--- config.mk ---
export PLATFORM = ihp-sg13g2
export DESIGN_NAME = mux2_rr_arbiter
export DESIGN_NICKNAME = d
export VERILOG_FILES = /design/src/rtl/mux2_rr_arbiter_pkg.sv /design/src/rtl/mux2_rr_arbiter_mux.sv /design/src/rtl/mux2_rr_arbiter.sv
export SDC_FILE = /design/constraint.sdc
export NUM_CORES = 1
export LEC_CHECK = 0
export BUFFER_PORTS_ARGS = -buffer_cell sg13g2_buf_2
export CORE_AREA = 18 18 81 84
export DETAILED_ROUTE_END_ITERATION = 16
export DIE_AREA = 0 0 99 102
export GPL_TIMING_DRIVEN = 0
export MAX_ROUTING_LAYER = Metal4
export RECOVER_POWER = 25
export SYNTH_ARGS = -nofsm -noshare
export SYNTH_HDL_FRONTEND = slang
export SYNTH_SLANG_ARGS = --single-unit
export TNS_END_PERCENT = 1
--- constraint.sdc ---
create_clock -name clk -period 1.6 [get_ports clk]
set_input_delay 0.08 -clock clk [delete_from_list [all_inputs] [get_ports clk]]
set_output_delay 0.08 -clock clk [all_outputs]
set_load 0.01 [all_outputs]
--- src/rtl/mux2_rr_arbiter_pkg.sv ---
// Shared definitions for the two-requester round-robin arbiter:
// state encoding, default sizing and a small index helper.
package mux2_rr_arbiter_pkg;

  // Default data width and burst limit of the shared channel
  localparam int DEFAULT_W         = 4;
  localparam int DEFAULT_MAX_BURST = 4;

  // Beat counter width; bounds the legal burst limit to 1..15
  localparam int COUNT_W = 4;

  // Arbiter states; the unused code 2'd3 recovers to idle
  typedef enum logic [1:0] {
    ST_IDLE    = 2'd0,
    ST_GRANT0  = 2'd1,
    ST_GRANT1  = 2'd2,
    ST_ILLEGAL = 2'd3
  } state_e;

  // Maps a requester index onto its grant state
  function automatic state_e grantState(input logic idx);
    return idx ? ST_GRANT1 : ST_GRANT0;
  endfunction

endpackage

--- src/rtl/mux2_rr_arbiter_mux.sv ---
// W-bit 2:1 data mux that steers the granted requester's beat
// towards the output register.
module mux_2to1_4b #(
  parameter int W = 4
) (
  input  logic [W-1:0] a_i,
  input  logic [W-1:0] b_i,
  input  logic         sel_i,
  output logic [W-1:0] y_o
);

  // Pick requester 1 data when the select is high, requester 0 otherwise
  always_comb begin
    y_o = sel_i ? b_i : a_i;
  end

endmodule

--- src/rtl/mux2_rr_arbiter.sv ---
// Round-robin arbiter sharing one registered W-bit output channel between
// two valid/ready requesters. A grant is held for up to MAX_BURST beats,
// or until the granted requester goes idle, then priority rotates.
module mux2_rr_arbiter
  import mux2_rr_arbiter_pkg::*;
#(
  parameter int W         = DEFAULT_W,
  parameter int MAX_BURST = DEFAULT_MAX_BURST
) (
  input  logic         clk,
  input  logic         rst_n,
  input  logic         in0_valid,
  input  logic [W-1:0] in0_data,
  output logic         in0_ready,
  input  logic         in1_valid,
  input  logic [W-1:0] in1_data,
  output logic         in1_ready,
  output logic         out_valid,
  output logic [W-1:0] out_data,
  output logic         out_src,
  input  logic         out_ready,
  output logic         sel,
  output logic         busy
);

  localparam logic [COUNT_W-1:0] BURST_LIMIT = COUNT_W'(MAX_BURST);

  state_e             state_q, state_d;
  logic               last_q, last_d;
  logic [COUNT_W-1:0] count_q, count_d;
  logic               outValid_q;
  logic [W-1:0]       outData_q;
  logic               outSrc_q;

  logic               grantIdx;
  logic               inGrant;
  logic               grantValid;
  logic               otherValid;
  logic               canLoad;
  logic               xfer;
  logic               burstEnd;
  logic               grantDone;
  logic [COUNT_W-1:0] countInc;
  logic [W-1:0]       muxData;

  mux_2to1_4b #(
    .W (W)
  ) u_mux (
    .a_i   (in0_data),
    .b_i   (in1_data),
    .sel_i (grantIdx),
    .y_o   (muxData)
  );

  // Decode the current grant and decide whether a beat moves this cycle
  always_comb begin
    inGrant    = (state_q == ST_GRANT0) || (state_q == ST_GRANT1);
    grantIdx   = (state_q == ST_GRANT1);
    grantValid = grantIdx ? in1_valid : in0_valid;
    otherValid = grantIdx ? in0_valid : in1_valid;
    canLoad    = !outValid_q || out_ready;
    xfer       = inGrant && grantValid && canLoad;
    countInc   = count_q + COUNT_W'(1);
    burstEnd   = xfer && (countInc == BURST_LIMIT);
    grantDone  = inGrant && (!grantValid || burstEnd);
  end

  // Next grant, priority pointer and beat count
  always_comb begin
    state_d = state_q;
    last_d  = last_q;
    count_d = count_q;
    case (state_q)
      ST_IDLE: begin
        if (in0_valid && in1_valid) begin
          state_d = grantState(!last_q);
        end else if (in0_valid) begin
          state_d = ST_GRANT0;
        end else if (in1_valid) begin
          state_d = ST_GRANT1;
        end
      end
      ST_GRANT0, ST_GRANT1: begin
        if (grantDone) begin
          last_d  = grantIdx;
          count_d = '0;
          if (otherValid) begin
            state_d = grantState(!grantIdx);
          end else if (grantValid) begin
            state_d = state_q;
          end else begin
            state_d = ST_IDLE;
          end
        end else if (xfer) begin
          count_d = countInc;
        end
      end
      default: begin
        state_d = ST_IDLE;
        count_d = '0;
      end
    endcase
  end

  // Arbiter state and the single-entry output stage
  always_ff @(posedge clk or negedge rst_n) begin
    if (!rst_n) begin
      state_q    <= ST_IDLE;
      last_q     <= 1'b1;
      count_q    <= '0;
      outValid_q <= 1'b0;
      outData_q  <= '0;
      outSrc_q   <= 1'b0;
    end else begin
      state_q <= state_d;
      last_q  <= last_d;
      count_q <= count_d;
      if (xfer) begin
        outValid_q <= 1'b1;
        outData_q  <= muxData;
        outSrc_q   <= grantIdx;
      end else if (out_ready) begin
        outValid_q <= 1'b0;
      end
    end
  end

  assign in0_ready = (state_q == ST_GRANT0) && canLoad;
  assign in1_ready = (state_q == ST_GRANT1) && canLoad;
  assign sel       = grantIdx;
  assign busy      = (state_q != ST_IDLE);
  assign out_valid = outValid_q;
  assign out_data  = outData_q;
  assign out_src   = outSrc_q;

endmodule

==> results list, run 1 <==
- Buffers added to address setup during post-CTS repair amount to 0.
- Power density of the placed cells: 657.2 nW/um2
* Critical-path cell list: buf_8 > buf_1 > nand3b_1 > a21oi_2 > buf_8 > buf_1 > nor2_1 > a21oi_1
- In this run the clock root is driven by a sg13g2_buf_2.
- The run finished with clean final reports.
- The number of max-fanout violations in the final report was 0.
* Resized Gates After CTS: 0
- Fin crit period: 1.266 ns
* Port Buf Inserts: 22
* Flop-to-flop setup slack: 0.33 ns
* Top-level port count: 23
* Sequential fraction of the synthesis area: 46.62%
- Fill cells in the final layout number 263.
- IR Drop Worst-Case VDD: 2.585 mV
* Largest fanout on the critical path: 8
* Post-synthesis simple-gate area fraction: 26.83%
* Mean routed wirelength per cell: 22.96 um
* Yosys synthesis warning count: 1
* Clock latency of the later-clocked register in the worst-skew pair: 0.19 ns
* Final Hold Vio Count: 0
- After technology mapping, the gate count stands at 87.
- Initial detailed-routing violation count: 45
* Period utilization: 79.11%
- Detailed Routing Iterations Pass 1: 4
- Fin Setup TNS: 0 ns
- Once detail routing completed, the nets flagged for antenna violations numbered 0.
- Pins Over Slew Limit: 0
- For the worst flop-to-flop path, the logic depth is 8.
- The worst register-to-register path begins at state_q[1].
* Via count of the first global-routing pass: 659
- H-tree depth: 1
* Weighted congestion at the end of routability-driven global placement: 0.5591
- After clock tree synthesis, the flow added hold-fix buffers numbering 0.
* DR vias: 692
* Antenna Cells: 0
* Critical Path Max Stage Delay: 0.22 ns
* Remaining routing DRC violations: 0
- Among all stages on the critical path, the largest delay is contributed by sg13g2_dfrbpq_1.
* Share of cell area taken by muxes after synthesis: 1.328%
* Clock slew at the register clock pins of the worst setup and hold paths: 0.09 ns
- Maximum number of pins on one net before global-route repair: 9
- FF+latch count, synth: 13
- The most critical setup path has its endpoint at out_data[3].
* GRT Resource Usage Total: 5.616%
- In this run the worst hold path is classified as in2reg.
* Critical path depth: 8
- The cell area that synthesis handed to floorplanning was 1366 um2.
* Synthesized-area fraction occupied by ao, oa, aoi and oai cells: 19.25%
* Residual overflow from global routing: 0
- Tot Pwr: 1.073 mW
* Path type of the worst setup path: reg2reg
- The floorplan step defined a die boundary enclosing 10100 um2.
- Die outline width: 99 um
- Max capacitance violation total: 0
* Setup Viol. Count Final: 0
* CP Capture Type: register
* Layout cell share with drive strength beyond 1: 24.58%
- The core region is 4010 um2.
- Start point of the critical path: state_q[1]
- Main combinational cell family by area after synthesis: simple AND/OR/NAND/NOR gates
* RSZ-0062 raised after global routing: false
- Tapcell count: 0
- Relative to the synthesized area, the layout overhead comes to 19.52%.
- Measured along the y axis, the die boundary spans 102 um.
- Number of cells after detailed placement: 114
* Buffers and inverters on the worst path: 4
- The floorplan has 17 rows.
- For this design the static power due to leakage is 154.7 nW.
- Before CTS, the worst setup slack after placement is 0.3522 ns.
- Setup WS post-layout: 0.3343 ns
- After the flow finishes, the layout carries non-filler instances totaling 118.
* Crit path DAT: 1.33 ns
- Antenna violations before repair: 0
- Final wirelength: 2709 um
- Worst-case headroom to the max-slew limit: 90.25%
* Required time worst endpoint: 1.66 ns
- The endpoint identified for the worst register-to-register timing path is out_data[3].
- In the final design database the tool counted 132 nets.
* Share of the synthesized netlist area taken by xor and xnor gates: 0%
* Clock Path Buffers: 2
- Syn Nets: 100
* Highest Clock Rate: 790.1 MHz
- In this run, CTS created clock tree buffers numbering 3.
- Clock tree synthesis found a total of 13 sinks.
- The synthesized netlist contains 24 unique library cells.
* Initial core utilization: 34.07%
* HPWL after detailed placement: 2152 um
* Global-route wire length before repair: 4248 um
- In the routed layout, each cell is associated on average with a via count of 5.864.
- Worst clock skew: 0.01114 ns
* Transition time of the tightest slew-check pin: 0.2444 ns
- Kind of cell adding the most delay to the critical path: buffers and inverters
- Type of element launching the critical path: register
- TritonCTS built the clock tree.
- Post-synthesis area per instance: 15.70 um2
[metrics by stage]
step / hold WS [ns] / utilization, % / cell area [um2]
final: 0.08241 / 40.72 / 1633
after global routing: 0.07071 / 40.72 / 1633
after CTS: 0.07927 / 40.77 / 1635
after detailed placement: 0.2891 / 39.95 / 1602
after global placement: 0.2829 / 39.05 / 1566
after floorplan: 0.1608 / - / 1366
[sequential cells by signal, summed over array words and instances (netlist names)]
| signal | flops |
|---|---|
| count_q | 4 |
| out_data | 4 |
| state_q | 2 |
| last_q | 1 |
| out_src | 1 |
| out_valid | 1 |
[synth_stat cells (all sizes together)]
cell type  instances  share of area (%)
a21o               4                3.7
a21oi             11                7.7
a221oi             2                2.1
a22oi              3                2.4
and2               7                4.6
buf                3                4.0
dfrbpq            13                 47
inv                5                2.0
mux2               1                1.3
nand2              4                2.1
nand2b             6                4.4
nand3              4                2.7
nand3b             3                2.8
nor2               9                4.8
nor2b              3                2.3
nor3               1               0.66
nor4               1               0.80
o21ai              5                3.3
or2                1               0.66
or4                1                1.1
[cell usage in the layout, fill, tap and decap left out, drive strengths merged]
cell / count
buf: 33
dfrbpq: 13
a21oi: 11
nor2: 9
and2: 7
inv: 6
nand2b: 6
o21ai: 5
nand2: 4
a21o: 4
nand3: 4
nand3b: 3
a22oi: 3
nor2b: 3
a221oi: 2
or2: 1
or4: 1
nor4: 1
nor3: 1
mux2: 1
[cell families (layout without fill, tap and decap cells)]
logic type	count (synthesis)	after routing
AOI/OAI and AO/OA	25	25
buffers and inverters	8	39
muxes	1	1
DFF	13	13
and+or+nand+nor	40	40
[worst register-to-register path: stages (launching register included)]
cell             delay (ns)
sg13g2_dfrbpq_1        0.22
sg13g2_buf_8           0.08
sg13g2_buf_1           0.14
sg13g2_nand3b_1        0.17
sg13g2_a21oi_2         0.15
sg13g2_buf_8           0.10
sg13g2_buf_1           0.15
sg13g2_nor2_1          0.06
sg13g2_a21oi_1         0.06
[layout make-up]
type,count,area [um2],share of cell area [%]
flip-flops and latches,13,636.9,39.00
multi-input cells,66,647.7,39.67
clock buffers,3,27.22,1.667
repair buffers,27,234.1,14.33
inverters,5,27.22,1.667
clock inverters,1,5.443,0.3333
plain buffers,3,54.43,3.333
[how the worst min path moves through the flow]
stage	startpoint	to	slack [ns]	cells after the start
2_1_floorplan	in0_valid	state_q[1]	0.16	1
3_3_place_gp	in1_valid	state_q[1]	0.28	3
3_5_place_dp	in0_valid	state_q[1]	0.29	2
4_1_cts	in0_valid	state_q[1]	0.08	2
5_1_grt	in0_data[1]	out_data[1]	0.07	3
6_report	in0_valid	state_q[1]	0.08	2
[power breakdown]
group          switching [mW]  internal, mW  total [mW]
logic                   0.163         0.169       0.331
clock network          0.0730        0.0398       0.113
registers              0.0470         0.582       0.629
total                   0.283         0.791        1.07
[layer usage]
layer | vias up | wire [um] | global-route usage [%]
Metal5 | - | 0 | -
Metal4 | 0 | 74 | 0
Metal3 | 17 | 954 | 4.831
Metal2 | 301 | 1680 | 12.22
Metal1 | 374 | - | -
(Power assumes the default switching activity.)
==> run 2, diff against run 1 <==
ABC_AREA = 1   (was unset)
clock period = 1.3 ns   (was 1.6 ns; I/O delays follow)
==> results list, run 2 <==
* Clock Path Buffers: 2
- sg13g2_nand2_1 is the most common cell in the netlist.
- For this run, design rule violations remaining after detail routing come to 0.
- For this configuration, the core starts out at a cell density of 33.67%.
- Row generation in the floorplan step produced 17 rows.
* Period utilization: 83.29%
- The die is 102 um tall.
- Antenna violations before repair: 0
- Synth top cells by count: sg13g2_nand2_1 (28), sg13g2_dfrbpq_1 (13), sg13g2_o21ai_1 (13), sg13g2_nand3_1 (7)
- Setup Viol. Count Final: 0
- The worst setup path is launched from a register.
- For this run, the top clock speed supported by timing is 923.5 MHz.
* IR Drop Worst-Case VDD: 7.070 mV
* Mean routed wirelength per cell: 20.26 um
- Worst-case headroom to the max-slew limit: 90.97%
- The share of synthesized area in the top cell type comes to 47.18%.
- The total overflow left after global routing is 0.
- After detailed routing, the number of vias per cell comes to 5.276.
- Weighted congestion at the end of routability-driven global placement: 0.6863
- Subtracting the final worst setup slack from the clock period gives 1.083 ns.
* Placeable core region: 4010 um2
* Static Leakage: 154.7 nW
* DR vias: 670
- Setup repair after global routing left no endpoint under its margin.
- Clock skew on the completed layout was measured at 0.002405 ns.
- TritonCTS clock tree: done
- Final non-filler cell total: 127
- Number of sinks driven by the clock tree: 13
- The number of pins with negative max-slew slack in the final report came to 0.
* Post-Layout Inst Area: 1609 um2
- Global-route wire length before repair: 4262 um
* Largest cells by area after synthesis: sg13g2_dfrbpq_1 (47%), sg13g2_nand2_1 (15%), sg13g2_o21ai_1 (8.7%)
- Main combinational cell family by area after synthesis: simple AND/OR/NAND/NOR gates
- The final layout contains routed wiring with a total length of 2573 um.
* Inserted Clock Buffers: 3
* Via count of the first global-routing pass: 699
- Die area: 10100 um2
* Sequential fraction of the synthesis area: 47.18%
- Number of cells after detailed placement: 123
- Of the cells placed in the final design, the portion with a size suffix greater than 1 is 25.98%.
- Master cell of the clock root buffer: sg13g2_buf_2
- Counting distinct cell types in the post-synthesis netlist gives 16.
- Leaving out fill and tap cells, the most frequent cell in the layout is sg13g2_nand2_1.
- Path type of the worst setup path: reg2reg
- Data arrives at the worst endpoint at 1.13 ns.
- Commonest non-fill, non-tap cells in the layout: sg13g2_nand2_1 (28), sg13g2_buf_2 (24), sg13g2_o21ai_1 (13), sg13g2_dfrbpq_1 (13)
- After clock tree synthesis, the clock-pin slew on the worst setup and hold paths is 0.08 ns.
* Post-placement cell area: 1579 um2
- Worst Setup Slack post-DPL: 0.2134 ns
* Cts-stage hold buffer count: 0
- Synthesis-to-finish area growth: 19.22%
- Synthesis produced 97 cells.
* H-tree depth: 1
- Share of cell area taken by muxes after synthesis: 0%
- Top-level port count: 23
- Resized Gates After CTS: 0
- CP Capture Type: register
- The number of hold-slack violations in the final timing report is 0.
* Required time worst endpoint: 1.35 ns
* FF+latch count, synth: 13
- GRT Resource Usage Total: 5.256%
- Top cell type by total area after synthesis: sg13g2_dfrbpq_1
- After clock tree synthesis, the setup repair step added 0 buffers.
- Tapcell count: 0
* Post-synth top flop: sg13g2_dfrbpq_1
* Detailed Routing Iterations Pass 1: 4
- Run status: complete, no violations
* # fillers: 263
* Setup WS post-layout: 0.2172 ns
* Maximum number of pins on one net before global-route repair: 9
* Fin Setup TNS: 0 ns
- The later pin in the worst-skew pair is clocked with a latency of 0.17 ns.
- 0 antenna diodes ended up in the layout.
- Post-synthesis area per instance: 13.92 um2
* Synthesized-area fraction occupied by ao, oa, aoi and oai cells: 11.42%
- Summing the areas of all xor and xnor instances in the mapped netlist gives 3.226% of the synthesized area.
- Across the run, the number of max-cap violations was 0.
* Fin nets: 141
* Die outline width: 99 um
* Power density of the placed cells: 973.1 nW/um2
* Transition time of the tightest slew-check pin: 0.2265 ns
* Type of the most critical hold path: in2reg
* Port Buf Inserts: 22
- HPWL after detailed placement: 2135 um
- The number of nets handed over by synthesis was 110.
- Worst slack on hold paths: 0.1091 ns
- Netlist Area Pre-Place: 1350 um2
- Max-fanout violation count: 0
- Largest fanout on the critical path: 8
- For this run, the number of Yosys warnings is 1.
- DRT antenna net count: 0
* Post-synthesis simple-gate area fraction: 33.33%
- Initial detailed-routing violation count: 67
==> run 2: stage by stage <==
stage / power, mW / utilization, %
CTS: 1.584 / 40.18
detailed placement: 1.458 / 39.37
global route: 1.690 / 40.14
floorplan: 1.233 / -
finish: 1.566 / 40.14
global placement: 1.428 / 38.64
==> run 2: final cells by class <==
| cell class | count | area, um2 | share of cell area, % |
|---|---|---|---|
| inverter | 7 | 43.55 | 2.706 |
| multi-input combinational | 75 | 647.7 | 40.25 |
| sequential | 13 | 636.9 | 39.57 |
| buffer | 2 | 21.77 | 1.353 |
| timing repair buffer | 26 | 226.8 | 14.09 |
| clock inverter | 1 | 5.443 | 0.3382 |
| clock buffer | 3 | 27.22 | 1.691 |
==> run 2: metal layers <==
metal | vias up | global-route usage [%] | routed length (um)
Metal1 | 382 | - | -
Metal2 | 284 | 9.497 | 1464
Metal3 | 4 | 6.057 | 1101
Metal4 | 0 | 0 | 7
Metal5 | - | - | 0
==> run 2: worst paths after layout <==
check | depth (start not counted) | end | slack [ns] | start
max in group asynchronous | 2 | count_q[1] | 0.96 | rst_n
min | 3 | out_data[3] | 0.11 | in1_data[3]
max reg2reg | 8 | out_data[0] | 0.22 | state_q[1]
max | 8 | out_data[0] | 0.22 | state_q[1]
min reg2reg | 2 | out_src | 0.30 | out_src
min in group asynchronous | 2 | out_data[0] | 0.24 | rst_n
==> run 2: worst max-delay path: stages, from the launching register on <==
cell and delay, ns:
sg13g2_dfrbpq_1 0.27, sg13g2_inv_4 0.04, sg13g2_nor2_2 0.09, sg13g2_nand2_2 0.08, sg13g2_nand2_2 0.09, sg13g2_nand2_2 0.07, sg13g2_buf_4 0.08, sg13g2_buf_1 0.13
sg13g2_o21ai_1 0.11
==> run 2: cell families after synthesis <==
kind of cell              after synthesis
and+or+nand+nor                        55
AOI/OAI and AO/OA                      17
xor gates and xnor gates                3
DFF                                    13
buffers and inverters                   9
==> run 2: power by group <==
part	switching, mW	internal [mW]
registers	0.0744	0.765
logic	0.348	0.249
clock network	0.0808	0.0488
total	0.503	1.06
==> run 3, diff against run 2 <==
clock period = 1.1 ns   (was 1.3 ns; I/O delays follow)
==> results list, run 3 (synthesis results as in run 2) <==
- Leaving out fill and tap cells, the most frequent cells in the layout are sg13g2_nand2_1 (28), sg13g2_buf_2 (26), sg13g2_o21ai_1 (13), sg13g2_dfrbpq_1 (11).
- The number of setup buffers added after CTS is 0.
- Headroom to the max-slew limit came out at 90.97%.
* Part of the power in the clock network: 8.2%
- Mean routed wirelength per cell: 20.44 um
- Detailed Routing Iterations Pass 1: 4
- Clock-pin slew was measured on the worst setup and hold paths at 0.08 ns.
- In the global route stage, Metal3 resource usage came out at 6.057%.
- Commonest non-fill, non-tap cell in the layout: sg13g2_nand2_1
- Weighted congestion at the end of routability-driven global placement: 0.6863
- Setup repair after global routing could not meet its margin everywhere.
- Clock Path Buffers: 2
- Global routing used 0% of the available Metal4 tracks.
* Crit Reg-Reg Startpoint: state_q[1]
* Avg Vias per Cell: 5.276
- Metal4 Routed Length: 15 um
* Layout cell share with drive strength beyond 1: 29.13%
* Top-level port count: 23
* Largest fanout on the critical path: 8
- Highest Clock Rate: 1000 MHz
- For the pin with the worst max-slew slack, the measured transition is 0.2264 ns.
- Hold_sp: in1_data[3]
- After layout, the minimum clock period comes to 0.9996 ns.
- Inserted Clock Buffers: 3
- Pins Over Slew Limit: 0
- Required time worst endpoint: 1.15 ns
- Final Hold Vio Count: 0
- Antenna violations before repair: 0
- In this design, the stage delay of the slowest critical-path cell is 0.24 ns.
* Placeable core region: 4010 um2
- For the final database, setup skew stands at 0.002854 ns.
- Run status: complete, no violations
- In this run the vertical extent of the chip is 102 um.
* Global-route wire length before repair: 4262 um
* DR vias: 670
- STA classifies the critical path startpoint as a register.
* Busiest layer in global routing: Metal2
- Port buffering added 22 buffers.
* GRT Resource Usage Total: 5.256%
- Fin Setup TNS: 0 ns
- Internal power: 1.268 mW
- Initial core utilization: 33.67%
* Maximum number of pins on one net before global-route repair: 9
* Antenna Cells: 0
- Post-placement cell area: 1579 um2
- Total net switching power: 0.5989 mW
* Tapcell count: 0
* Wire length the detailed router placed on Metal2: 1486 um
- Compared with the post-synthesis result, the final layout area differs by 19.76%.
* Power density of the placed cells: 1155 nW/um2
- TritonCTS built the clock tree.
- Across the VDD grid, the largest voltage drop is 8.495 mV.
* Type of the most critical hold path: in2reg
* Crit path DAT: 1.05 ns
- Comb pwr share: 38.3%
* Start point of the critical path: state_q[1]
- After filler insertion, the fill cell instance count of the layout stands at 265.
- For this run, global-route usage on Metal2 was measured as 9.497%.
* Residual overflow from global routing: 0
- Fin nets: 141
- The die is 99 um wide.
- Across the run, the number of max-cap violations was 0.
- Once detailed placement completed, the half-perimeter wirelength came to 2135 um.
- Sequential cell fraction of total power: 53.5%
* DRT antenna net count: 0
- The critical path is of the reg2reg type.
- STA classifies the critical path endpoint as a register.
- Placement row count: 17
- Worst-path cell with the longest stage delay: sg13g2_dfrbpq_2
- The signal on the critical path passes through inv_4 > nor2_2 > nand2_2 > nand2_2 > nand2_2 > buf_4 > buf_2 > o21ai_1.
- For this design the static power due to leakage is 154.1 nW.
* H-tree depth: 1
- Net switching is 32.07% of the power.
- Initial detailed-routing violation count: 76
- The clock reaches the later pin of the worst-skew pair after 0.17 ns.
- Period utilization: 90.87%
- Post-Layout Inst Area: 1617 um2
- The number of max-fanout violations in the final report came to 0.
* Die area: 10100 um2
* Remaining routing DRC violations: 0
- Final Util: 40.32%
- Via count of the first global-routing pass: 699
- After detailed routing, the total wire length is 2596 um.
* Number of sinks driven by the clock tree: 13
- Master cell of the clock root buffer: sg13g2_buf_2
* Tot Pwr: 1.868 mW
* Setup Viol. Count Final: 0
- The cell that appears most often on the critical path is sg13g2_nand2_2.
* DR WL Metal3: 1095 um
## run 3: changes by cell type in the layout (fill, tap and decap cells not counted)
cell,previous run,this run
sg13g2_buf_1,6,4
sg13g2_buf_2,24,26
sg13g2_dfrbpq_1,13,11
sg13g2_dfrbpq_2,0,2
## run 3: cell type report
class / instances / area [um2] / share of cell area (%)
multi-input combinational: 75 / 647.7 / 40.07
sequential: 13 / 640.5 / 39.62
timing repair buffer: 26 / 230.4 / 14.25
inverter: 7 / 43.55 / 2.694
clock buffer: 3 / 27.22 / 1.684
buffer: 2 / 21.77 / 1.347
clock inverter: 1 / 5.443 / 0.3367
## run 3: worst max-delay path: cells and delay by family, from the launching register on
family,cells,cell delay [ns]
and+or+nand+nor,4,0.32
DFF,1,0.24
buffers and inverters,3,0.21
AOI/OAI and AO/OA,1,0.09
## run 3: per-layer routing
metal	vias up	share of wire, %
Metal4	0	0.58
Metal2	282	57
Metal5	-	0
Metal1	382	-
Metal3	6	42
## run 3: path summary, 6_finish.rpt
check / to / slack (ns) / cells after the start
max: out_data[0] / 0.10 / 8
min: out_data[3] / 0.1 / 3
max reg2reg: out_data[0] / 0.10 / 8
min reg2reg: out_src / 0.30 / 2
max in group asynchronous: count_q[1] / 0.77 / 2
min in group asynchronous: out_data[0] / 0.23 / 2
## run 3: timing repair
item,in CTS,in global routing
setup endpoints to repair,0,5
hold buffers,0,0
resized for setup,0,4
## run 3: metrics by stage
step	cells	setup WS [ns]	hold slack (ns)
final	127	0.1004	0.09866
after global routing	127	-0.01175	0.09774
after CTS	127	0.006589	0.09099
after detailed placement	123	0.01339	0.2810
after global placement	119	0.1896	0.2770
after floorplan	97	0.2376	0.1520
## run 3: power groups by stage
stage / clock [mW] / sequential (mW) / combinational [mW]
after floorplan: 0 / 1.01 / 0.446
after global placement: 0 / 1.01 / 0.683
after detailed placement: 0 / 1.01 / 0.715
after CTS: 0.161 / 0.993 / 0.718
after global routing: 0.181 / 1.01 / 0.821
final: 0.154 / 0.999 / 0.715
